## src/rtl/muldiv_seq_ctrl_pkg.sv

```systemverilog
`default_nettype none
// ============================================================================
// Module   : muldiv_seq_ctrl_pkg
// Brief    : Shared encodings and constants for the mul/div sequencer.
// Revision : 1.0 - initial release
// ============================================================================
package muldiv_seq_ctrl_pkg;

    // Operation encodings as presented on the op bus
    localparam logic [1:0] MD_MULT  = 2'b00;
    localparam logic [1:0] MD_MULTU = 2'b01;
    localparam logic [1:0] MD_DIV   = 2'b10;
    localparam logic [1:0] MD_DIVU  = 2'b11;

    // Sequencer states
    typedef enum logic [1:0] {
        S_IDLE = 2'd0,
        S_MUL  = 2'd1,
        S_DIV  = 2'd2,
        S_DONE = 2'd3
    } md_state_e;

    // Divide latency: 1 load + 32 iterations + 1 sign fix
    localparam int DIV_LAT   = 34;
    localparam int DIV_STEPS = 32;

    // Wide enough for the longest count (DIV_LAT-2 = 32)
    localparam int CNT_W = 6;

    // Absolute value when the operand is treated as signed, raw value otherwise
    function automatic logic [31:0] mag32(input logic [31:0] v, input logic is_signed);
        return (is_signed && v[31]) ? (32'd0 - v) : v;
    endfunction

endpackage
`default_nettype wire

```

## src/rtl/muldiv_seq_ctrl_if.sv

```systemverilog
`default_nettype none
// ============================================================================
// Module   : muldiv_seq_ctrl_if
// Brief    : EXE-stage handshake bundle between the pipeline and the
//            mul/div sequencer.
// Revision : 1.0 - initial release
// ============================================================================
interface muldiv_seq_ctrl_if;
    import muldiv_seq_ctrl_pkg::*;

    logic        req;
    logic [1:0]  op;
    logic [31:0] src_a;
    logic [31:0] src_b;
    logic        flush;
    logic        hold;
    logic        stall_req;
    logic        result_valid;
    logic [63:0] result;
    logic        busy;

    // Pipeline side
    modport master (
        output req, op, src_a, src_b, flush, hold,
        input  stall_req, result_valid, result, busy
    );

    // Sequencer side
    modport slave (
        input  req, op, src_a, src_b, flush, hold,
        output stall_req, result_valid, result, busy
    );

endinterface
`default_nettype wire

```

## src/rtl/muldiv_seq_ctrl_div_iter_r2.sv

```systemverilog
`default_nettype none
// ============================================================================
// Module   : div_iter_r2
// Brief    : Restoring radix-2 unsigned divider, one quotient bit per cycle.
//            Loads on start, runs 32 iterations, then holds done until the
//            next start or abort. Magnitudes in, magnitudes out.
// Revision : 1.0 - initial release
// ============================================================================
module div_iter_r2
    import muldiv_seq_ctrl_pkg::*;
(
    input  logic        clk,
    input  logic        rst,
    input  logic        start,
    input  logic        abort,
    input  logic [31:0] dividend,
    input  logic [31:0] divisor,
    output logic [31:0] quotient,
    output logic [31:0] remainder,
    output logic        done
);

    logic [31:0]      rem;
    logic [31:0]      quo;
    logic [31:0]      dsr;
    logic [CNT_W-1:0] step;
    logic             running;
    logic             done_reg;
    logic [32:0]      shifted;
    logic [32:0]      diff;

    // Trial subtraction: partial remainder shifted left with the next dividend bit
    always_comb begin
        shifted = {rem, quo[31]};
        diff    = shifted - {1'b0, dsr};
    end

    // Iteration registers: quotient bits shift in where the dividend bits shift out
    always_ff @(posedge clk) begin
        if (rst) begin
            rem      <= '0;
            quo      <= '0;
            dsr      <= '0;
            step     <= '0;
            running  <= 1'b0;
            done_reg <= 1'b0;
        end else if (abort) begin
            running  <= 1'b0;
            done_reg <= 1'b0;
        end else if (start) begin
            rem      <= '0;
            quo      <= dividend;
            dsr      <= divisor;
            step     <= '0;
            running  <= 1'b1;
            done_reg <= 1'b0;
        end else if (running) begin
            // A borrow out of bit 32 means the divisor did not fit: restore
            quo  <= {quo[30:0], ~diff[32]};
            rem  <= diff[32] ? shifted[31:0] : diff[31:0];
            step <= step + CNT_W'(1);
            if (step == CNT_W'(DIV_STEPS - 1)) begin
                running  <= 1'b0;
                done_reg <= 1'b1;
            end
        end
    end

    assign quotient  = quo;
    assign remainder = rem;
    assign done      = done_reg;

endmodule
`default_nettype wire

```

## src/rtl/muldiv_seq_ctrl.sv

```systemverilog
`default_nettype none
// ============================================================================
// Module   : muldiv_seq_ctrl
// Brief    : EXE-stage sequencer for the shared multiply/divide unit. Holds
//            the stall request until the {HI,LO} result is ready, aborts on
//            flush, and keeps the result stable while the pipeline is held.
// Revision : 1.0 - initial release
// ============================================================================
module muldiv_seq_ctrl
    import muldiv_seq_ctrl_pkg::*;
#(
    parameter int MUL_LAT = 3
) (
    input  logic             clk,
    input  logic             rst,
    muldiv_seq_ctrl_if.slave bus
);

    localparam logic [CNT_W-1:0] MUL_END = CNT_W'(MUL_LAT - 2);
    localparam logic [CNT_W-1:0] DIV_END = CNT_W'(DIV_LAT - 2);

    md_state_e        state;
    logic [CNT_W-1:0] cnt;
    logic             busy_reg;
    logic             valid_reg;
    logic [63:0]      result_reg;

    logic [31:0]      mul_a;
    logic [31:0]      mul_b;
    logic             mul_signed;
    logic             neg_quo;
    logic             neg_rem;

    logic             accept;
    logic             stall;
    logic [63:0]      ext_a;
    logic [63:0]      ext_b;
    logic [63:0]      mul_prod;
    logic [63:0]      mul_out;

    logic             div_start;
    logic [31:0]      div_a;
    logic [31:0]      div_b;
    logic [31:0]      div_quo;
    logic [31:0]      div_rem;
    logic             div_done;
    logic [31:0]      quo_fix;
    logic [31:0]      rem_fix;

    // Accept and stall decode; flush and reset suppress both in the same cycle
    always_comb begin
        accept = 1'b0;
        stall  = 1'b0;
        if (!rst && !bus.flush) begin
            accept = (state == S_IDLE) && bus.req;
            stall  = accept || (state == S_MUL) || (state == S_DIV);
        end
    end

    // Product of the latched operands; low 64 bits are exact for both signednesses
    always_comb begin
        ext_a    = {{32{mul_signed & mul_a[31]}}, mul_a};
        ext_b    = {{32{mul_signed & mul_b[31]}}, mul_b};
        mul_prod = ext_a * ext_b;
    end

    // Product stages: MUL_LAT-2 pipeline registers plus the result register
    generate
        if (MUL_LAT == 2) begin : g_mul_direct
            assign mul_out = mul_prod;
        end else begin : g_mul_pipe
            logic [63:0] pipe [MUL_LAT-2];

            // Shift the product down the pipeline every cycle
            always_ff @(posedge clk) begin
                pipe[0] <= mul_prod;
                for (int i = 1; i < MUL_LAT - 2; i++) begin
                    pipe[i] <= pipe[i-1];
                end
            end

            assign mul_out = pipe[MUL_LAT-3];
        end
    endgenerate

    // The divider loads straight from the forwarded operands in the accept cycle
    assign div_start = accept && bus.op[1];
    assign div_a     = mag32(bus.src_a, bus.op == MD_DIV);
    assign div_b     = mag32(bus.src_b, bus.op == MD_DIV);

    div_iter_r2 u_div (
        .clk       (clk),
        .rst       (rst),
        .start     (div_start),
        .abort     (bus.flush),
        .dividend  (div_a),
        .divisor   (div_b),
        .quotient  (div_quo),
        .remainder (div_rem),
        .done      (div_done)
    );

    // Sign fix: quotient negative when signs differ, remainder follows the dividend
    always_comb begin
        quo_fix = neg_quo ? (32'd0 - div_quo) : div_quo;
        rem_fix = neg_rem ? (32'd0 - div_rem) : div_rem;
    end

    // Sequencer FSM with registered busy/valid/result
    always_ff @(posedge clk) begin
        if (rst) begin
            state      <= S_IDLE;
            cnt        <= '0;
            busy_reg   <= 1'b0;
            valid_reg  <= 1'b0;
            result_reg <= '0;
            mul_a      <= '0;
            mul_b      <= '0;
            mul_signed <= 1'b0;
            neg_quo    <= 1'b0;
            neg_rem    <= 1'b0;
        end else if (bus.flush) begin
            // Abort wins over everything, including completion; result is kept
            state     <= S_IDLE;
            cnt       <= '0;
            busy_reg  <= 1'b0;
            valid_reg <= 1'b0;
        end else begin
            case (state)
                S_IDLE: begin
                    if (accept) begin
                        mul_a      <= bus.src_a;
                        mul_b      <= bus.src_b;
                        mul_signed <= (bus.op == MD_MULT);
                        neg_quo    <= (bus.op == MD_DIV) && (bus.src_a[31] ^ bus.src_b[31]);
                        neg_rem    <= (bus.op == MD_DIV) && bus.src_a[31];
                        cnt        <= '0;
                        busy_reg   <= 1'b1;
                        state      <= bus.op[1] ? S_DIV : S_MUL;
                    end
                end
                S_MUL: begin
                    if (cnt == MUL_END) begin
                        state      <= S_DONE;
                        cnt        <= '0;
                        result_reg <= mul_out;
                        valid_reg  <= 1'b1;
                    end else begin
                        cnt <= cnt + CNT_W'(1);
                    end
                end
                S_DIV: begin
                    if ((cnt == DIV_END) && div_done) begin
                        state      <= S_DONE;
                        cnt        <= '0;
                        result_reg <= {rem_fix, quo_fix};
                        valid_reg  <= 1'b1;
                    end else begin
                        cnt <= cnt + CNT_W'(1);
                    end
                end
                S_DONE: begin
                    // Pipeline advances past this instruction on the first unheld edge
                    if (!bus.hold) begin
                        state     <= S_IDLE;
                        busy_reg  <= 1'b0;
                        valid_reg <= 1'b0;
                    end
                end
                default: begin
                    state <= S_IDLE;
                end
            endcase
        end
    end

    assign bus.stall_req    = stall;
    assign bus.result_valid = valid_reg;
    assign bus.result       = result_reg;
    assign bus.busy         = busy_reg;

endmodule
`default_nettype wire
```

## src/flat_wrapper.sv

```systemverilog
// flat-port wrapper written by rule: the top's interface ports become plain ports
module muldiv_seq_ctrl_flat import muldiv_seq_ctrl_pkg::*;
#(
    parameter int MUL_LAT = 3
)
  (clk, rst, bus_req, bus_op, bus_src_a, bus_src_b, bus_flush, bus_hold, bus_stall_req, bus_result_valid, bus_result, bus_busy);
  muldiv_seq_ctrl_if bus_i ();
  input  logic clk;
  input  logic rst;
  input wire logic [$bits(bus_i.req)-1:0] bus_req;
  input wire logic [$bits(bus_i.op)-1:0] bus_op;
  input wire logic [$bits(bus_i.src_a)-1:0] bus_src_a;
  input wire logic [$bits(bus_i.src_b)-1:0] bus_src_b;
  input wire logic [$bits(bus_i.flush)-1:0] bus_flush;
  input wire logic [$bits(bus_i.hold)-1:0] bus_hold;
  output wire logic [$bits(bus_i.stall_req)-1:0] bus_stall_req;
  output wire logic [$bits(bus_i.result_valid)-1:0] bus_result_valid;
  output wire logic [$bits(bus_i.result)-1:0] bus_result;
  output wire logic [$bits(bus_i.busy)-1:0] bus_busy;
  assign bus_i.req = bus_req;
  assign bus_i.op = bus_op;
  assign bus_i.src_a = bus_src_a;
  assign bus_i.src_b = bus_src_b;
  assign bus_i.flush = bus_flush;
  assign bus_i.hold = bus_hold;
  assign bus_stall_req = bus_i.stall_req;
  assign bus_result_valid = bus_i.result_valid;
  assign bus_result = bus_i.result;
  assign bus_busy = bus_i.busy;
  muldiv_seq_ctrl #(.MUL_LAT(MUL_LAT)) u_core (.clk(clk), .rst(rst), .bus(bus_i));
endmodule
```

## config.mk

```make
export PLATFORM = ihp-sg13g2
export DESIGN_NAME = muldiv_seq_ctrl_flat
export DESIGN_NICKNAME = d
export VERILOG_FILES = /design/src/rtl/muldiv_seq_ctrl_pkg.sv /design/src/rtl/muldiv_seq_ctrl_if.sv /design/src/rtl/muldiv_seq_ctrl_div_iter_r2.sv /design/src/rtl/muldiv_seq_ctrl.sv /design/src/flat_wrapper.sv
export SDC_FILE = /design/constraint.sdc
export NUM_CORES = 2
export LEC_CHECK = 0
export ABC_AREA = 1
export BUFFER_PORTS_ARGS = -buffer_cell sg13g2_buf_4
export CAP_MARGIN = 20
export CORE_ASPECT_RATIO = 1.75
export CORE_MARGIN = 25
export CORE_UTILIZATION = 38
export CTS_CLUSTER_SIZE = 4
export DETAILED_ROUTE_END_ITERATION = 12
export SYNTH_ARGS = -nofsm -noshare
export SYNTH_HDL_FRONTEND = slang
export SYNTH_SLANG_ARGS = --single-unit
```

## constraint.sdc

```tcl
create_clock -name clk -period 4.3 [get_ports clk]
set_input_delay 0.86 -clock clk [delete_from_list [all_inputs] [get_ports clk]]
set_output_delay 0.86 -clock clk [all_outputs]
set_load 0.005 [all_outputs]
```

==> run_results.csv <==
group,metric,value,unit
global_route,grt_max_degree,17,
synth,synth_xor_area_frac,0.290,
setup_path,path_class,"reg2reg",
timing,worst_slew_pin_slew,0.568,ns
synth,synth_mux_area_frac,0.000327,
clock_tree,path_clk_slew,0.02,ns
clock_tree,numCtsBuffers,95,
setup_path,slowest_stage,"dfrbpq_1",
routing,vias_per_cell,5.47,
clock_tree,clock_latency,0.37,ns
timing,slew_headroom,0.774,
floorplan,placementRows,188,
power,power.density,123,nW/um2
global_route,grt_pass1_wl,489000,um
worst_hold_path,min_path_type,"reg2reg",
synth,ys_warn_count,1,
timing,skew,0.0502,ns
cells_and_area,final_util,0.520,
synth,ys_seq_elements,309,
timing,setup_viol,38,
setup_path,cp-start-kind,"register",
power,pwr-share-seq,0.247,
setup_path,arrival,5.48,ns
global_route,grt-ovfl-total,0,
run_status,failed_checks,"fanout limit, setup timing",
timing,rsz0062_at_grt,"true",
timing,tns,-19.67,ns
routing,wl,329000,um
floorplan,initial_utilization,0.383,
global_route,grt_pass1_vias,68754,
power,power_switching,0.00638,W
floorplan,dieArea,351000,um2
job,drv_cap,0,
power,p_int,0.0121,W
synth,syn_inst,10010,
setup_path,crit_top_cell,"nand2_2",
routing,wl_per_cell,22.9,um
placed_design,dp_hpwl,286000,um
power,pwr-share-clk,0.248,
routing,vias,78474,
routing,drc_errors,0,
power,comb_power_share,0.505,
timing,timing.fmax,190,MHz
floorplan,coreArea,290000,um2
floorplan,taps,0,
synth,synth-compound-area-share,0.165,
routing,drtIter0Drc,6390,
timing,slew_viol_final,0,
timing,fin_ws,-0.964,ns
cells_and_area,nets,14409,
setup_path,crit_fanout,8,
cells_and_area,post-route-cell-area,151000,um2
power,switching_share,0.345,
clock_tree,clock_path_buffers,3,
timing,drv_fanout,1,
cells_and_area,synthToLayoutAreaGrowth,35.6,%
synth,synth_comb_area_leader,"simple AND/OR/NAND/NOR gates",
synth,yosys.area_share.simple,0.296,
synth,ys_seq_area_frac,0.136,
routing,postRouteAntennaNets,0,
routing,first_pass_iters,5,
cells_and_area,drive_above_1_share,0.0905,
setup_path,cpPeakStageDelay,0.18,ns
clock_tree,cts_tree,"done",
synth,syn_area_per_cell,11.1,um2
clock_tree,cts.sinks,309,
placed_design,post_dp_cell_area,143000,um2
cells_and_area,antenna_cells,0,
synth,ys_types,37,
timing,min_period,5.26,ns
global_route,grtUsageTotal,0.118,
synth,syn_area,111000,um2
timing,fin_crit_sh,1.22,
setup_path,end_kind,"register",
power,p_leak,9510,nW
power,peakVddDrop,0.00727,V
clock_tree,htree_levels,4,
global_route,antenna_found_initial,5,
placed_design,place.gp.congestion,0.551,
setup_path,cp.required,4.52,ns
floorplan,die_x,459,um
floorplan,pin_count,138,
clock_tree,cts_root_buf,"buf_16",
floorplan,dieHeight,765,um
run_status,status,"finished, violations left",
placed_design,io_buffer_count,137,
timing,hold_violations,0,
[critical path: cells and delay by family, from the launching register on]
family | cells | cell delay [ns]
simple gates | 62 | 3.88
buf+inv | 11 | 0.89
xor+xnor | 2 | 0.20
flops | 1 | 0.18
[placed cells by master, fill, tap and decap left out, types with 4 or more instances in the layout]
cell type and instances:
a21o_1 318, a21oi_1 860, a21oi_2 76, a221oi_1 5, a22oi_1 86, and2_1 322, buf_1 3823, buf_16 137
buf_2 271, buf_4 217, buf_8 175, dfrbpq_1 297, dfrbpq_2 12, inv_1 919, inv_2 41, nand2_1 1749
nand2_2 287, nand2b_1 296, nand2b_2 17, nand3_1 255, nand3b_1 39, nand4_1 37, nor2_1 784, nor2_2 38
nor2b_1 163, nor2b_2 16, nor3_1 25, nor4_1 4, o21ai_1 518, or2_1 14, tiehi 309, xnor2_1 985
xor2_1 1238
[cells by family after synthesis]
logic type	after synthesis
AND/OR/NAND/NOR	4054
XOR/XNOR	2223
AO/OA/AOI/OAI	1863
buffers and inverters	1558
flip-flops	309
multiplexers	2
other	1
[metrics by stage]
step           total power [W]  hold slack (ns)  cells  worst slack, ns
2_1_floorplan          0.00944            0.278  10318           -0.141
3_3_place_gp            0.0131            0.292  13943           -0.881
3_5_place_dp            0.0133            0.297  13949            -1.01
4_1_cts                 0.0181            0.304  14245           -0.802
5_1_grt                 0.0195            0.319  14348            -1.32
6_report                0.0185            0.301  14348           -0.964
[cell usage after synthesis]
master / number / area (um2)
nand2b_2: 13 / 189
a221oi_1: 5 / 72.6
inv_4: 2 / 21.8
nor2_1: 798 / 5790
xnor2_1: 985 / 14300
buf_2: 134 / 1220
nand2b_1: 300 / 2720
nor2b_1: 177 / 1610
buf_8: 80 / 1890
a21o_1: 318 / 4040
nor3_1: 27 / 245
mux2_1: 2 / 36.3
tiehi: 1 / 7.26
inv_2: 29 / 210
a21oi_1: 925 / 8390
nand2_1: 1797 / 13000
nand3_1: 255 / 2310
nor3_2: 1 / 16.3
dfrbpq_1: 309 / 15100
xor2_1: 1238 / 18000
or2_1: 14 / 127
a21oi_2: 11 / 160
nand4_1: 37 / 403
buf_16: 21 / 953
nor4_1: 7 / 76.2
o21ai_1: 518 / 4700
a22oi_1: 86 / 933
nand2_2: 239 / 2600
inv_8: 1 / 18.1
and2_1: 322 / 2920
and3_1: 2 / 25.4
inv_1: 931 / 5070
buf_4: 75 / 1090
nor2_2: 24 / 261
nand3b_1: 39 / 495
buf_1: 285 / 2070
nor2b_2: 2 / 25.4
[routing by layer]
metal / routed length [um] / track usage / vias to the layer above / share of wire
Metal1: - / - / 39785 / -
Metal3: 96900 / 0.125 / 4459 / 0.29
Metal4: 51600 / 0.0327 / 36 / 0.16
Metal5: 166 / 0 / - / 0.00050
Metal2: 180000 / 0.338 / 34194 / 0.55
[cell type report]
class | count | area [um2]
repair buffers | 4518 | 39200
tie cells | 309 | 2240
inverters | 963 | 5390
multi-input cells | 8142 | 84200
flip-flops and latches | 309 | 15200
clock buffers | 105 | 4460
fillers | 17720 | 139000
clock inverters | 2 | 12.7
[power groups by stage]
| stage | combinational, W | sequential, W | clock, W |
|---|---|---|---|
| final | 0.00935 | 0.00457 | 0.00458 |
| after global routing | 0.0102 | 0.00459 | 0.00474 |
| after CTS | 0.00897 | 0.00457 | 0.00460 |
| after detailed placement | 0.00873 | 0.00460 | 0 |
| after global placement | 0.00850 | 0.00459 | 0 |
| after floorplan | 0.00495 | 0.00449 | 0 |
[repair_timing]
action | CTS | global route
setup buffers | 198 | 143
hold buffers | 0 | 0
endpoints found under the setup margin | 68 | 79
gates resized for setup | 84 | 175
pin swaps | 111 | 242
cloned | 0 | 0
[final timing paths]
check / to / from / slack [ns] / cells past startpoint
setup reg to reg: u_core.g_mul_pipe.pipe[0][60]$_DFF_P_ / u_core.mul_b[4]$_SDFFE_PP0P_ / -0.96 / 75
setup / recovery: u_core.g_mul_pipe.pipe[0][60]$_DFF_P_ / u_core.mul_b[4]$_SDFFE_PP0P_ / -0.96 / 75
hold reg to reg: u_core.u_div.quotient[7]$_SDFFE_PP0P_ / u_core.u_div.quotient[7]$_SDFFE_PP0P_ / 0.30 / 2
hold / removal: u_core.u_div.quotient[7]$_SDFFE_PP0P_ / u_core.u_div.quotient[7]$_SDFFE_PP0P_ / 0.30 / 2
(Power assumes the default switching activity.)
